===== src/rtl/rv_instr_encoder_if.sv =====
// Handshake and field bundle between an instruction-stream producer and the
// RV32I encoder; master drives requests, slave is the encoder.
interface rv_instr_encoder_if #(
  parameter int unsigned DEPTH = 4
);
  logic                      in_valid;
  logic                      in_ready;
  logic [3:0]                in_class;
  logic [2:0]                in_funct3;
  logic                      in_alt;
  logic [4:0]                in_rd;
  logic [4:0]                in_rs1;
  logic [4:0]                in_rs2;
  logic [31:0]               in_imm;
  logic                      load_addr;
  logic [31:0]               addr_in;
  logic                      out_valid;
  logic                      out_ready;
  logic [31:0]               out_addr;
  logic [31:0]               out_data;
  logic                      err;
  logic [$clog2(DEPTH):0]    level;

  modport master (
    output in_valid, in_class, in_funct3, in_alt, in_rd, in_rs1, in_rs2, in_imm,
           load_addr, addr_in, out_ready,
    input  in_ready, out_valid, out_addr, out_data, err, level
  );

  modport slave (
    input  in_valid, in_class, in_funct3, in_alt, in_rd, in_rs1, in_rs2, in_imm,
           load_addr, addr_in, out_ready,
    output in_ready, out_valid, out_addr, out_data, err, level
  );
endinterface


===== src/rtl/rv_instr_encoder.sv =====
// RV32I field-to-machine-word encoder with legality checking, an output FIFO
// and an auto-incrementing word address for the instruction-memory loader.
module rv_instr_encoder #(
  parameter int unsigned DEPTH     = 4,
  parameter logic [31:0] BASE_ADDR = 32'h0000_0000
) (
  input logic              clk,
  input logic              rst_n,
  rv_instr_encoder_if.slave bus
);
  localparam int unsigned PTR_W = $clog2(DEPTH);
  localparam int unsigned LVL_W = PTR_W + 1;

  localparam logic [3:0] C_R      = 4'd0;
  localparam logic [3:0] C_OPIMM  = 4'd1;
  localparam logic [3:0] C_LOAD   = 4'd2;
  localparam logic [3:0] C_STORE  = 4'd3;
  localparam logic [3:0] C_BRANCH = 4'd4;
  localparam logic [3:0] C_LUI    = 4'd5;
  localparam logic [3:0] C_AUIPC  = 4'd6;
  localparam logic [3:0] C_JAL    = 4'd7;
  localparam logic [3:0] C_JALR   = 4'd8;

  function automatic logic is_legal(input logic [3:0] cls, input logic [2:0] f3,
                                    input logic alt, input logic [31:0] imm);
    logic ok_i, ok_b, ok_j, ok_sh, alt_ok, legal;
    // Range checks are written as "value survives sign-extension from the field width".
    ok_i   = (imm == {{20{imm[11]}}, imm[11:0]});
    ok_b   = (imm == {{19{imm[12]}}, imm[12:0]}) && (imm[0] == 1'b0);
    ok_j   = (imm == {{11{imm[20]}}, imm[20:0]}) && (imm[0] == 1'b0);
    ok_sh  = (imm[31:5] == 27'd0);
    alt_ok = !alt || ((cls == C_R) && ((f3 == 3'b000) || (f3 == 3'b101)))
                  || ((cls == C_OPIMM) && (f3 == 3'b101));
    case (cls)
      C_R:             legal = 1'b1;
      C_OPIMM:         legal = ((f3 == 3'b001) || (f3 == 3'b101)) ? ok_sh : ok_i;
      C_LOAD:          legal = ok_i && (f3 != 3'b011) && (f3 != 3'b110) && (f3 != 3'b111);
      C_STORE:         legal = ok_i && (f3 <= 3'b010);
      C_BRANCH:        legal = ok_b && (f3 != 3'b010) && (f3 != 3'b011);
      C_LUI, C_AUIPC:  legal = (imm[11:0] == 12'd0);
      C_JAL:           legal = ok_j;
      C_JALR:          legal = ok_i;
      default:         legal = 1'b0;
    endcase
    return legal && alt_ok;
  endfunction

  function automatic logic [31:0] encode(input logic [3:0] cls, input logic [2:0] f3,
                                         input logic alt, input logic [4:0] rd,
                                         input logic [4:0] rs1, input logic [4:0] rs2,
                                         input logic [31:0] imm);
    logic [6:0]  f7;
    logic [31:0] w;
    f7 = alt ? 7'b0100000 : 7'b0000000;
    case (cls)
      C_R:      w = {f7, rs2, rs1, f3, rd, 7'b0110011};
      C_OPIMM:  w = ((f3 == 3'b001) || (f3 == 3'b101))
                    ? {f7, imm[4:0], rs1, f3, rd, 7'b0010011}
                    : {imm[11:0], rs1, f3, rd, 7'b0010011};
      C_LOAD:   w = {imm[11:0], rs1, f3, rd, 7'b0000011};
      C_STORE:  w = {imm[11:5], rs2, rs1, f3, imm[4:0], 7'b0100011};
      C_BRANCH: w = {imm[12], imm[10:5], rs2, rs1, f3, imm[4:1], imm[11], 7'b1100011};
      C_LUI:    w = {imm[31:12], rd, 7'b0110111};
      C_AUIPC:  w = {imm[31:12], rd, 7'b0010111};
      C_JAL:    w = {imm[20], imm[10:1], imm[11], imm[19:12], rd, 7'b1101111};
      C_JALR:   w = {imm[11:0], rs1, 3'b000, rd, 7'b1100111};
      default:  w = 32'd0;
    endcase
    return w;
  endfunction

  logic [31:0]      mem_r [DEPTH];
  logic [PTR_W-1:0] wr_ptr_r, rd_ptr_r;
  logic [LVL_W-1:0] level_r, level_nxt_s;
  logic [31:0]      out_data_r, out_addr_r, head_nxt_s, word_s;
  logic             out_valid_r, in_ready_r, err_r;
  logic             accept_s, legal_s, push_s, pop_s, reject_s;

  assign word_s   = encode(bus.in_class, bus.in_funct3, bus.in_alt, bus.in_rd,
                           bus.in_rs1, bus.in_rs2, bus.in_imm);
  assign legal_s  = is_legal(bus.in_class, bus.in_funct3, bus.in_alt, bus.in_imm);
  assign accept_s = bus.in_valid && in_ready_r;
  assign push_s   = accept_s && legal_s;
  assign reject_s = accept_s && !legal_s;
  assign pop_s    = out_valid_r && bus.out_ready;

  // Next occupancy and the word that will sit at the head after this edge.
  always_comb begin
    level_nxt_s = level_r + LVL_W'(push_s) - LVL_W'(pop_s);
    head_nxt_s  = out_data_r;
    if (pop_s) begin
      if (level_r > LVL_W'(1)) begin
        head_nxt_s = mem_r[rd_ptr_r + PTR_W'(1)];
      end else if (push_s) begin
        head_nxt_s = word_s;
      end else begin
        head_nxt_s = out_data_r;
      end
    end else if ((level_r == LVL_W'(0)) && push_s) begin
      head_nxt_s = word_s;
    end else begin
      head_nxt_s = out_data_r;
    end
  end

  // FIFO storage, pointers, address counter and registered status outputs.
  always_ff @(posedge clk or negedge rst_n) begin
    if (!rst_n) begin
      for (int i = 0; i < int'(DEPTH); i++) begin
        mem_r[i] <= 32'd0;
      end
      wr_ptr_r    <= '0;
      rd_ptr_r    <= '0;
      level_r     <= '0;
      out_data_r  <= 32'd0;
      out_addr_r  <= BASE_ADDR;
      out_valid_r <= 1'b0;
      in_ready_r  <= 1'b1;
      err_r       <= 1'b0;
    end else begin
      if (push_s) begin
        mem_r[wr_ptr_r] <= word_s;
        wr_ptr_r        <= wr_ptr_r + PTR_W'(1);
      end
      if (pop_s) begin
        rd_ptr_r <= rd_ptr_r + PTR_W'(1);
      end
      // An explicit reload wins over the post-pop increment.
      if (bus.load_addr) begin
        out_addr_r <= {bus.addr_in[31:2], 2'b00};
      end else if (pop_s) begin
        out_addr_r <= out_addr_r + 32'd4;
      end
      if (reject_s) begin
        err_r <= 1'b1;
      end else if (bus.load_addr) begin
        err_r <= 1'b0;
      end
      level_r     <= level_nxt_s;
      out_data_r  <= head_nxt_s;
      out_valid_r <= (level_nxt_s != LVL_W'(0));
      in_ready_r  <= (level_nxt_s != LVL_W'(DEPTH));
    end
  end

  assign bus.in_ready  = in_ready_r;
  assign bus.out_valid = out_valid_r;
  assign bus.out_addr  = out_addr_r;
  assign bus.out_data  = out_data_r;
  assign bus.err       = err_r;
  assign bus.level     = level_r;
endmodule


===== src/flat_wrapper.sv =====
// flat-port wrapper written by rule: the top's interface ports become plain ports
module rv_instr_encoder_flat 
#(
  parameter int unsigned DEPTH     = 4,
  parameter logic [31:0] BASE_ADDR = 32'h0000_0000
)
  (clk, rst_n, bus_in_valid, bus_in_class, bus_in_funct3, bus_in_alt, bus_in_rd, bus_in_rs1, bus_in_rs2, bus_in_imm, bus_load_addr, bus_addr_in, bus_out_ready, bus_in_ready, bus_out_valid, bus_out_addr, bus_out_data, bus_err, bus_level);
  rv_instr_encoder_if #(.DEPTH(DEPTH)) bus_i ();
  input logic clk;
  input logic rst_n;
  input wire logic [$bits(bus_i.in_valid)-1:0] bus_in_valid;
  input wire logic [$bits(bus_i.in_class)-1:0] bus_in_class;
  input wire logic [$bits(bus_i.in_funct3)-1:0] bus_in_funct3;
  input wire logic [$bits(bus_i.in_alt)-1:0] bus_in_alt;
  input wire logic [$bits(bus_i.in_rd)-1:0] bus_in_rd;
  input wire logic [$bits(bus_i.in_rs1)-1:0] bus_in_rs1;
  input wire logic [$bits(bus_i.in_rs2)-1:0] bus_in_rs2;
  input wire logic [$bits(bus_i.in_imm)-1:0] bus_in_imm;
  input wire logic [$bits(bus_i.load_addr)-1:0] bus_load_addr;
  input wire logic [$bits(bus_i.addr_in)-1:0] bus_addr_in;
  input wire logic [$bits(bus_i.out_ready)-1:0] bus_out_ready;
  output wire logic [$bits(bus_i.in_ready)-1:0] bus_in_ready;
  output wire logic [$bits(bus_i.out_valid)-1:0] bus_out_valid;
  output wire logic [$bits(bus_i.out_addr)-1:0] bus_out_addr;
  output wire logic [$bits(bus_i.out_data)-1:0] bus_out_data;
  output wire logic [$bits(bus_i.err)-1:0] bus_err;
  output wire logic [$bits(bus_i.level)-1:0] bus_level;
  assign bus_i.in_valid = bus_in_valid;
  assign bus_i.in_class = bus_in_class;
  assign bus_i.in_funct3 = bus_in_funct3;
  assign bus_i.in_alt = bus_in_alt;
  assign bus_i.in_rd = bus_in_rd;
  assign bus_i.in_rs1 = bus_in_rs1;
  assign bus_i.in_rs2 = bus_in_rs2;
  assign bus_i.in_imm = bus_in_imm;
  assign bus_i.load_addr = bus_load_addr;
  assign bus_i.addr_in = bus_addr_in;
  assign bus_i.out_ready = bus_out_ready;
  assign bus_in_ready = bus_i.in_ready;
  assign bus_out_valid = bus_i.out_valid;
  assign bus_out_addr = bus_i.out_addr;
  assign bus_out_data = bus_i.out_data;
  assign bus_err = bus_i.err;
  assign bus_level = bus_i.level;
  rv_instr_encoder #(.DEPTH(DEPTH), .BASE_ADDR(BASE_ADDR)) u_core (.clk(clk), .rst_n(rst_n), .bus(bus_i));
endmodule

===== config.mk =====
export PLATFORM = asap7
export DESIGN_NAME = rv_instr_encoder_flat
export DESIGN_NICKNAME = d
export VERILOG_FILES = /design/src/rtl/rv_instr_encoder_if.sv /design/src/rtl/rv_instr_encoder.sv /design/src/flat_wrapper.sv
export SDC_FILE = /design/constraint.sdc
export NUM_CORES = 1
export LEC_CHECK = 0
export BUFFER_PORTS_ARGS = -buffer_cell BUFx2_ASAP7_75t_R
export CAP_MARGIN = 40
export CORE_ASPECT_RATIO = 1.5
export CORE_MARGIN = 1
export CORE_UTILIZATION = 65
export CORNER = WC
export CTS_BUF_LIST = BUFx8_ASAP7_75t_R
export DETAILED_ROUTE_END_ITERATION = 6
export PLACE_DENSITY = 0.87
export SLEW_MARGIN = 20
export SYNTH_ARGS = -nofsm -noshare
export SYNTH_HDL_FRONTEND = slang
export SYNTH_SLANG_ARGS = --single-unit

===== constraint.sdc =====
# times in ps, capacitances in fF
create_clock -name clk -period 1230 [get_ports clk]
set_input_delay 246 -clock clk [delete_from_list [all_inputs] [get_ports clk]]
set_output_delay 246 -clock clk [all_outputs]
set_load 1 [all_outputs]

# --- After elaboration in Yosys (flattened, before gate mapping) ---
# Cells that the tools add are included.
word_totals:
  reg_bits: 202
  input_bits: 92
op_classes:
  addsub: 5
  n_mux: 19
  n_lt_le_gt_ge: 5
  n_eq_ne: 19
  reduce_logical: 34
  bitwise: 3
op_table:
  columns: ["cell", "n"]
  rows:
  - ["$mux W32", 10]
  - ["$pmux W32 S9", 1]
  - ["$bwmux W128", 1]
  - ["$bmux W32 S2", 1]
  - ["$demux W32 S2", 1]
  - ["$add A32 B3 Y32 const B", 1]
  - ["$logic_not A27 Y1", 1]
  - ["$eq A20 B20 Y1", 1]
  - ["$eq A19 B19 Y1", 1]
  - ["$logic_and A1 B1 Y1", 17]
  - ["$eq A4 B3 Y1 const B", 4]
  - ["$logic_not A12 Y1", 1]
  - ["$eq A11 B11 Y1", 1]
  - ["$ne A3 B2 Y1 const B", 3]
  - ["$ne A3 B3 Y1 const B", 3]
  - ["$eq A4 B2 Y1 const B", 2]
  - ["$pmux W1 S8", 1]
  - ["$ge A3 B3 Y1 const B", 2]
  - ["$logic_not A3 Y1", 2]
  - ["$mux W6", 1]
  - ["$not A2 Y3", 2]
  - ["$reduce_bool A2 Y1", 3]
  - ["$add A2 B1 Y2 const B", 2]
  - ["$eq A4 B1 Y1 const B", 1]
  - ["other kinds (16)", 22]

# --- Logic depth before layout (Yosys ltp) ---
# Gate-level depths: netlist of the first run.
logic_depth:
  depth_word: 10
  depth_mapped: 15
  mapped_depth_nobuf: 13

# --- Least setup slack after synthesis of the first run ---
# No wires, ideal clock.
synth_path:
  path_type: "input to register"
  start: "input bus_in_imm[24]"
  end: "register u_core.in_ready_r, in the netlist u_core.bus.in_ready"
  required_time_ps: 1192.0
  path_slack_ps: 308.2
  path_buffers: 1
  cell_stages: 12
  t_arrival_ps: 883.8
  path_cell_list: "OR4x1 OR3x1 OR5x1 AND3x2 AND2x4 BUFx6f AO21x1 NOR2x1 FAx1 AND3x1 OA211x2 AOI21x1"
synth_between:
  elab_chain_len: 10
synth_lines:
  columns: ["element", "line", "rtl"]
  rows:
  - ["start: declaration", "flat_wrapper.sv:18", "input wire logic [$bits(bus_i.in_imm)-1:0] bus_in_imm;"]
  - ["$eq A20 B20 Y1 or $eq A19 B19 Y1 (tied branches)", "rv_instr_encoder.sv:28, rv_instr_encoder.sv:29", null]
  - ["$logic_and A1 B1 Y1, on equally long branches", "rv_instr_encoder.sv:37, rv_instr_encoder.sv:29", null]
  - ["$logic_and A1 B1 Y1, on equally long branches (2 in a row)", "rv_instr_encoder.sv:37, rv_instr_encoder.sv:39", null]
  - ["$pmux W1 S8 (*)", "rv_instr_encoder.sv:34", "case (cls)"]
  - ["$logic_and A1 B1 Y1 (*)", "rv_instr_encoder.sv:45", "return legal && alt_ok;"]
  - ["$logic_and A1 B1 Y1 (*)", "rv_instr_encoder.sv:83", "assign push_s = accept_s && legal_s;"]
  - ["$add A3 B1 Y3 (*)", "rv_instr_encoder.sv:89", "level_nxt_s = level_r + LVL_W'(push_s) - LVL_W'(pop_s);"]
  - ["$sub A3 B1 Y3 (*)", "rv_instr_encoder.sv:89", null]
  - ["$ne A3 B3 Y1 (*)", "rv_instr_encoder.sv:142", "in_ready_r <= (level_nxt_s != LVL_W'(DEPTH));"]
  - ["end signal: assignment", "rv_instr_encoder.sv:142", null]
  - ["end: declaration", "rv_instr_encoder.sv:76", "logic out_valid_r, in_ready_r, err_r;"]
# Mark *: on every way between the ends. The rest lies on a longest branch, timed or not.
# A chain may end at the register's enable or synchronous reset.

# --- Worst setup path after layout of the first run ---
layout_path:
  start: "input bus_in_class[1]"
  end: "register u_core.in_ready_r, in the netlist u_core.bus.in_ready"
layout_between:
  elab_chain_len: 9
layout_lines:
  columns: ["element", "line", "rtl"]
  rows:
  - ["start: declaration", "flat_wrapper.sv:12", "input wire logic [$bits(bus_i.in_class)-1:0] bus_in_class;"]
  - ["branches (longest 4 deep; another with $pmux W1 S8)", null, null]
  - ["$logic_and A1 B1 Y1 (*)", "rv_instr_encoder.sv:45", null]
  - ["$logic_and A1 B1 Y1 (*)", "rv_instr_encoder.sv:83", null]
  - ["$add A3 B1 Y3 (*)", "rv_instr_encoder.sv:89", null]
  - ["$sub A3 B1 Y3 (*)", "rv_instr_encoder.sv:89", null]
  - ["via u_core.level_nxt_s[2]", "rv_instr_encoder.sv:74", "logic [LVL_W-1:0] level_r, level_nxt_s;"]
  - ["$ne A3 B3 Y1 (*)", "rv_instr_encoder.sv:142", null]
# Mark *: on every way through the listed nets, which the timed path passes.

==> results of run 1 <==
sequential cells by signal, indices dropped and copies added (netlist names):
register,cells
u_core.bus.err,1
u_core.bus.in_ready,1
u_core.bus.level,3
u_core.bus.out_addr,30
u_core.bus.out_data,31
u_core.bus.out_valid,1
u_core.mem_r,124
u_core.rd_ptr_r,2
u_core.wr_ptr_r,2
cell type report:
cell class / instances / area (um2)
well taps: 152 / 4.43
tie cells: 197 / 8.62
clock buffers: 21 / 3.67
multi-input cells: 851 / 95.3
inverters: 159 / 6.95
fillers: 1398 / 74.0
clock inverters: 11 / 0.729
flip-flops and latches: 195 / 73.9
repair buffers: 183 / 13.8
logic make-up after synthesis:
group	count (synthesis)	synth area share, %
adder cells (fa/ha/maj)	2	0.182
other	2	0.0474
AND/OR/NAND/NOR	385	19.5
flip-flops	195	40.0
XOR/XNOR	28	2.45
AO/OA/AOI/OAI	436	29.5
buffers and inverters	258	8.36
worst max-delay path by stage:
stage	from	to	slack, ps
floorplan	bus_in_imm[24]	u_core.bus.in_ready$_DFF_PN1_	308
global placement	bus_in_class[2]	u_core.bus.out_valid$_DFF_PN0_	209
detailed placement	bus_in_class[1]	u_core.bus.out_valid$_DFF_PN0_	204
CTS	bus_in_class[2]	u_core.bus.in_ready$_DFF_PN1_	301
global route	bus_in_class[1]	u_core.bus.out_valid$_DFF_PN0_	270
finish	bus_in_class[1]	u_core.bus.in_ready$_DFF_PN1_	287
per-layer routing:
metal	global-route usage, %	part of all wire, %
M7	0	0
M6	0	0
M5	2.93	1.9
M4	4.62	17
M3	33.2	53
M2	32.7	28
through the flow:
step / total power (uW) / util (%)
after detailed placement: 511 / 72.0
after CTS: 607 / 73.5
after floorplan: 457 / -
after global placement: 506 / 71.8
final: 610 / 73.7
after global routing: 628 / 73.7
cell usage after synthesis (all sizes together):
master,number
OA31,2
OR5,9
BUF,99
AO221,8
AOI22,14
OR4,26
AO32,29
OAI21,17
NAND3,9
OR2,15
AND4,30
AO21,77
AOI21,53
AND3,69
FA,1
OA22,41
AOI211,2
TIELO,1
OA211,30
AND2,41
AO222,7
MAJ,1
NOR3,2
NAND2,56
OA21,82
DFFASRHQN,195
NOR2,13
OR3,115
TIEHI,1
INV,159
OAI22,36
AO22,11
AO31,4
XNOR2,28
AO211,23
report_power, final:
| group | internal, uW | switching, uW | leakage, uW |
|---|---|---|---|
| registers | 186 | 25.5 | 0.487 |
| logic | 150 | 150 | 1.41 |
| clock network | 47.4 | 49.8 | 0.0792 |
==> out/results.txt, run 1 <==
The final hold violation count came out at 0. Gates resized during post-CTS repair numbered 0. The count of synthesis-stage warnings from yosys was 1; the maximum number of pins on one net before global-route repair was 97. For this design, the slowest cell found on the critical path is AND2x4.

Effective utilization at floorplan: 65.6%. Wire segments on M4 add up to 753 um in the final route. The H-tree level count was 4.

The maximum fanout encountered on the critical timing path came out at 32. The final standard cell area without fillers is 207 um2, and the per-instance average area after synthesis is 0.141 um2. The number of vias per cell after detailed routing is 8.20. The count of nets left with antenna violations once routing finished came out at 0. After detailed routing, the number of remaining DRC violations is 0. The placer's final routability congestion estimate was 0.585; the die outline height was 22.6 um. After detailed routing, the wire length on M2 is 1.26 mm.

Headroom to the max-slew limit came out at 19.1%. The power per cell area was 2940 mW/mm2; the total count of max-transition violations in the final report was 0. The count of different cell masters after synthesis is 50. By area the synthesized netlist is led by DFFASRHQNx1 40%, OR3x1 5.4%, OA21x2 4.5%. The area inside the core boundary came out at 281 um2. Type of the setup path with the least slack: primary input to flip-flop. In this run the critical register-to-register path is captured at u_core.bus.out_data[18]$_DFFE_PN0P_. The number of nets in the final layout came out at 1697.

After detailed routing, the M3 layer carries 2.36 mm of wire. Before antenna repair, the detailed router went through 4 iterations. The share of post-route cells with drive strength above 1 was 31.2%. The clock period minus worst slack came out at 943 ps. The logs give 1.43 mV for the maximum vdd drop and 0 for the post-CTS setup buffer count. The tools report the cell area after placement as 203 um2. Synthesis inferred 195 register bits. The tools report the leakage dissipation as 1.98 uW.

The path depth of the worst reg2reg path is 8. The cell sitting at the root of the clock tree is a BUFx8. The cell family contributing the most delay on the critical path is simple AND/OR/NAND/NOR gates. After detailed routing, the total wire length is 4.46 mm. The routed wire length per instance came out at 2.52 um. Summing the sequential cell areas from Yosys gives 40.0% of the chip area. For the overall fraction of global-route tracks in use, the log shows 15.1%. The worst register-to-register path begins at u_core.rd_ptr_r[1]$_DFFE_PN0P_.

The biggest area contributor in the post-synthesis netlist is DFFASRHQNx1. The worst hold path cell count was 1. TritonCTS built the clock tree. The clock network latency to the later pin of the worst-skew pair was 96 ps; the number of hold buffers added after cts was 0.

Counting along the longest clock path gives a buffer depth of 2. The hold path startpoint is u_core.mem_r[33]$_DFFE_PN0P_. The number of antenna diodes was 0.

In the layout the commonest cells are 195 x DFFASRHQNx1, 195 x TIEHIx1, 173 x BUFx2. The number of global-route vias before repair was 13.0k. Walking the worst path, the cells encountered are BUFx2 > NOR3x1 > AND2x2 > OA31x2 > NAND3x1 > AND2x4 > AO21x1 > NOR2x1 > FAx1 > XNOR2x2 > AND3x1 > OA211x2 > AOI21x1.

The logs give 1001 ps for the worst path arrival time and 1306 for the number of standard cells after synthesis. Port buffering added 157 buffers. The area fraction of the dominant cell type after synthesis was 40.0%; the worst clock skew was 7.36 ps. For the setup TNS, the log shows 0 ps. The run finished with clean final reports. Hold timing on the final database bottoms out at a slack of 81.6 ps. TritonCTS created 17 clock buffers. Relative to the synthesized area, the layout overhead comes to 12.3%. For the total of endpoints with negative setup slack in the final report, the log shows 0. The logic depth of the worst setup path including buffers was 13. The tools report the launching element type of the critical path as a primary input. OpenSTA, run right after detailed placement, puts the worst setup slack at 204 ps. For flop-to-flop paths, the worst setup slack is 542 ps. The first routing iteration left 411 violations.

Detailed routing inserted a total of 14.5k vias. The width of the die was 15.8 um. The class of the tightest hold or removal check was flip-flop to flip-flop.

The filler-free cell count of the finished design was 1769; the ratio of final minimum period to clock period was 76.7%. The run gives 185 um2 as the cell area after synthesis. At the worst endpoint, the required time is 1288 ps.

The floorplan has 76 rows. The first global-routing pass estimated 6.85 mm of wire. Once detailed placement completed, the half-perimeter wirelength came to 3.19 mm. The tools report the type of element capturing the critical path as a flip-flop. The tree built by TritonCTS fans out to 195 sinks. The worst hold path terminates at u_core.mem_r[33]$_DFFE_PN0P_. Setup repair after global routing left no endpoint under its margin. The area of the die is 357 um2, and the worst setup margin is 287 ps. The clock input transition at the sequential cells of the worst setup and hold paths was 27 ps. The run gives 162 as the number of placed I/O pins. On the worst path, the slowest cell contributes a delay of 84 ps.

The transition time of the tightest slew-check pin was 259 ps. For the cell total after placement, the log shows 1733. The total buffers and inverters traversed by the critical path works out to 1. Across the run, the number of max-cap violations was 0.

Overall overflow remaining after global route: 0. Derived from the worst setup path, the maximum achievable clock frequency is 1060 MHz.
Power figures use the tool's default switching activity.
==> run 2, diff against run 1 <==
--- a/config.mk
+++ b/config.mk
@@ -9,11 +9,11 @@
 export CAP_MARGIN = 40
 export CORE_ASPECT_RATIO = 1.5
 export CORE_MARGIN = 1
-export CORE_UTILIZATION = 65
+export CORE_UTILIZATION = 55
 export CORNER = WC
 export CTS_BUF_LIST = BUFx8_ASAP7_75t_R
 export DETAILED_ROUTE_END_ITERATION = 6
-export PLACE_DENSITY = 0.87
+export PLACE_DENSITY = 0.78
 export SLEW_MARGIN = 20
 export SYNTH_ARGS = -nofsm -noshare
 export SYNTH_HDL_FRONTEND = slang
==> constraint.sdc (replaced) <==
# times in ps, capacitances in fF
create_clock -name clk -period 760 [get_ports clk]
set_input_delay 152 -clock clk [delete_from_list [all_inputs] [get_ports clk]]
set_output_delay 152 -clock clk [all_outputs]
set_load 1 [all_outputs]
==> run 2 against run 1 <==
Compared with the run above: clock skew up 0.34 ps; via count increased by 1.7%; flip-flop and latch count unchanged; final cell count grew 5.4%; critical path type unchanged.
==> out/results.txt, run 2 (synthesized netlist as in run 1, its figures left out) <==
At the later pin of the worst-skew pair, clock insertion delay measures 99 ps. Clock input transition at the sequential cells of the worst setup and hold paths: 31 ps. The total count of max-transition violations in the final report is 0. Walking the worst path, the cells encountered are BUFx2 > OR4x1 > OR4x1 > OR4x2 > AO22x2 > AND2x6 > AO21x2 > NOR2x1 > FAx1 > XNOR2x2 > INVx1 > AND3x1 > OA211x2 > AOI21x1. For this design the static power due to leakage is 2.14 uW. After detailed placement, the total cell area comes to 210 um2. The area growth from synthesis to layout is 17.2%. The number of hold buffers added after CTS was 0.

In this run the worst path has a maximum fanout of 4. At the placement stage, the worst setup path has a slack of -29.6 ps. The timing-limited maximum frequency came out at 1450 MHz. Most used cell along the critical path: OR4x1.

The run finished with clean final reports. The logs give 0 for the final hold violation count and 0 for the number of gates given a new drive strength after cts. At the end of routability-driven placement, the weighted congestion stood at 0.570.

The number of global-route vias before repair is 13.3k, and the number of nets in the final layout is 1781. The number of vias per cell after detailed routing came out at 7.91. Number of standard-cell rows in the floorplan: 82. The worst setup path is captured at a flip-flop. Area of the die: 415 um2. After detailed routing, the number of remaining DRC violations is 0.

The run gives 195 as the clock sink total. The logs give 4.69 mm for the final routed wirelength across all metal layers and 7.18 mm for the first-pass GRT wire length. During placement, the flow inserted port buffers numbering 157. The worst setup path is launched from a primary input.

From bottom edge to top edge, the die measures 24.4 um. The maximum vdd drop was 2.04 mV. The total buffers and inverters traversed by the critical path works out to 2. The number of violations reported at the end of detailed-routing iteration 0 is 465, and the worst setup margin is 72.5 ps.

In the final timing run, aggregate negative setup slack is 0 ps. In the layout the commonest cells are 235 x BUFx2, 195 x DFFASRHQNx1, 195 x TIEHIx1. The logs give 56.0% for the effective utilization at floorplan and 0 for the number of antenna diodes. For the clock tree buffer depth, the log shows 2.

The delay of the slowest critical-path stage is 76 ps, and the count of max-cap constraint violations is 0. In the final layout, the share of cells above drive strength 1 is 34.8%. After global routing the overflow that remains totals 0. In this run the post-CTS setup repair buffer count came out at 0. The ratio of final minimum period to clock period came out at 90.5%. The required time at the endpoint of the critical path was 823 ps; the power per cell area was 4640 mW/mm2. The setup path with the least slack is of type primary input to flip-flop. The worst path arrival time is 751 ps.

Final antenna-violating net count: 0. The tree is rooted in a BUFx8. CTS built an H-tree with a depth of 4.

On the critical path the largest part of the delay comes from simple AND/OR/NAND/NOR gates. The tools report the number of placed I/O pins as 162. The register with the most flip-flops was u_core.mem_r. Summing all non-filler instances in the final layout gives an area of 217 um2.

The detailed router placed 14.8k vias in this run. Clock period minus worst slack: 687 ps. Measured against its own limit, the worst slew margin works out to 21.9%. The slowest stage of the critical path is the OR4x2 cell. The region available for standard cell placement spans 330 um2. Most common cell after layout, fill and taps aside: BUFx2.

Setup violations remaining at the end of the flow were counted as 0. Setup repair after global routing left no endpoint under its margin. The register with the most flip-flops in the layout has 124 of them. The count of cells in the finished layout, fillers not included, comes to 1865.

The maximum number of pins on one net before global-route repair was 69; the transition time of the tightest slew-check pin was 250 ps. The run gives 13.7% as the overall fraction of global-route tracks in use. In this run the worst hold path is classified as primary input to async pin.

The first detailed-routing pass took 4 iterations. The routed wire length per instance came out at 2.51 um. Measured along the x axis, the die boundary spans 17.0 um.

Including well taps, the total number of placed cells is 1830. Counting the buffers created by CTS gives 17. TritonCTS built the clock tree. The logs give 3.48 mm for the HPWL reported at the end of detailed placement and 7.70 ps for the worst clock skew.
run 2: cell types whose count changed in the layout (fill, tap and decap cells not counted), sizes merged:
cell     change
BUF         +82
CKINVDC      +4
INV          -2
run 2: worst register-to-register path, stage by stage (launching register included):
cell and delay (ps):
DFFASRHQNx1 127, NAND2x1 80, AND3x1 105, BUFx5 94
AND3x1 72, AOI21x1 28, AO32x1 65, AO211x2 38
run 2: where the power goes:
| group | total (uW) | internal, uW | switching, uW |
|---|---|---|---|
| combinational | 501 | 251 | 248 |
| clock | 163 | 73.4 | 89.4 |
| sequential | 340 | 300 | 39.7 |
| total | 1000 | 625 | 377 |
run 2: stage by stage:
stage | hold WS [ps] | utilization (%) | total power [uW]
finish | 55.1 | 65.6 | 1000
global route | 51.1 | 65.6 | 1040
CTS | 55.4 | 65.4 | 999
detailed placement | 81.4 | 63.8 | 840
global placement | 80.7 | 63.8 | 832
floorplan | 76.9 | - | 739
run 2: layout make-up:
cell class	instances	area, um2
clock buffer	19	3.32
clock inverter	13	2.01
fill	1802	113
inverter	159	6.95
multi-input combinational	851	95.3
sequential	195	73.9
tap	164	4.78
tie	197	8.62
timing repair buffer	267	21.7
run 2: path summary, 6_finish.rpt:
kind                                                from                                  end  slack (ps)  depth (start not counted)
max                                       bus_in_imm[16]       u_core.bus.out_valid$_DFF_PN0_          73                         14
min                                                rst_n        u_core.mem_r[104]$_DFFE_PN0P_          55                          1
max reg2reg                u_core.bus.level[1]$_DFF_PN0_  u_core.bus.out_data[17]$_DFFE_PN0P_         142                          7
min reg2reg                 u_core.mem_r[97]$_DFFE_PN0P_         u_core.mem_r[97]$_DFFE_PN0P_          83                          1
max in group asynchronous                          rst_n          u_core.mem_r[2]$_DFFE_PN0P_         501                          3
min in group clk            u_core.mem_r[97]$_DFFE_PN0P_         u_core.mem_r[97]$_DFFE_PN0P_          83                          1
run 2: metal layers:
layer	track usage, %	wire length, um
M7	0	0
M6	0	0
M5	2.59	83
M4	3.59	655
M3	30.0	2500
M2	30.2	1460
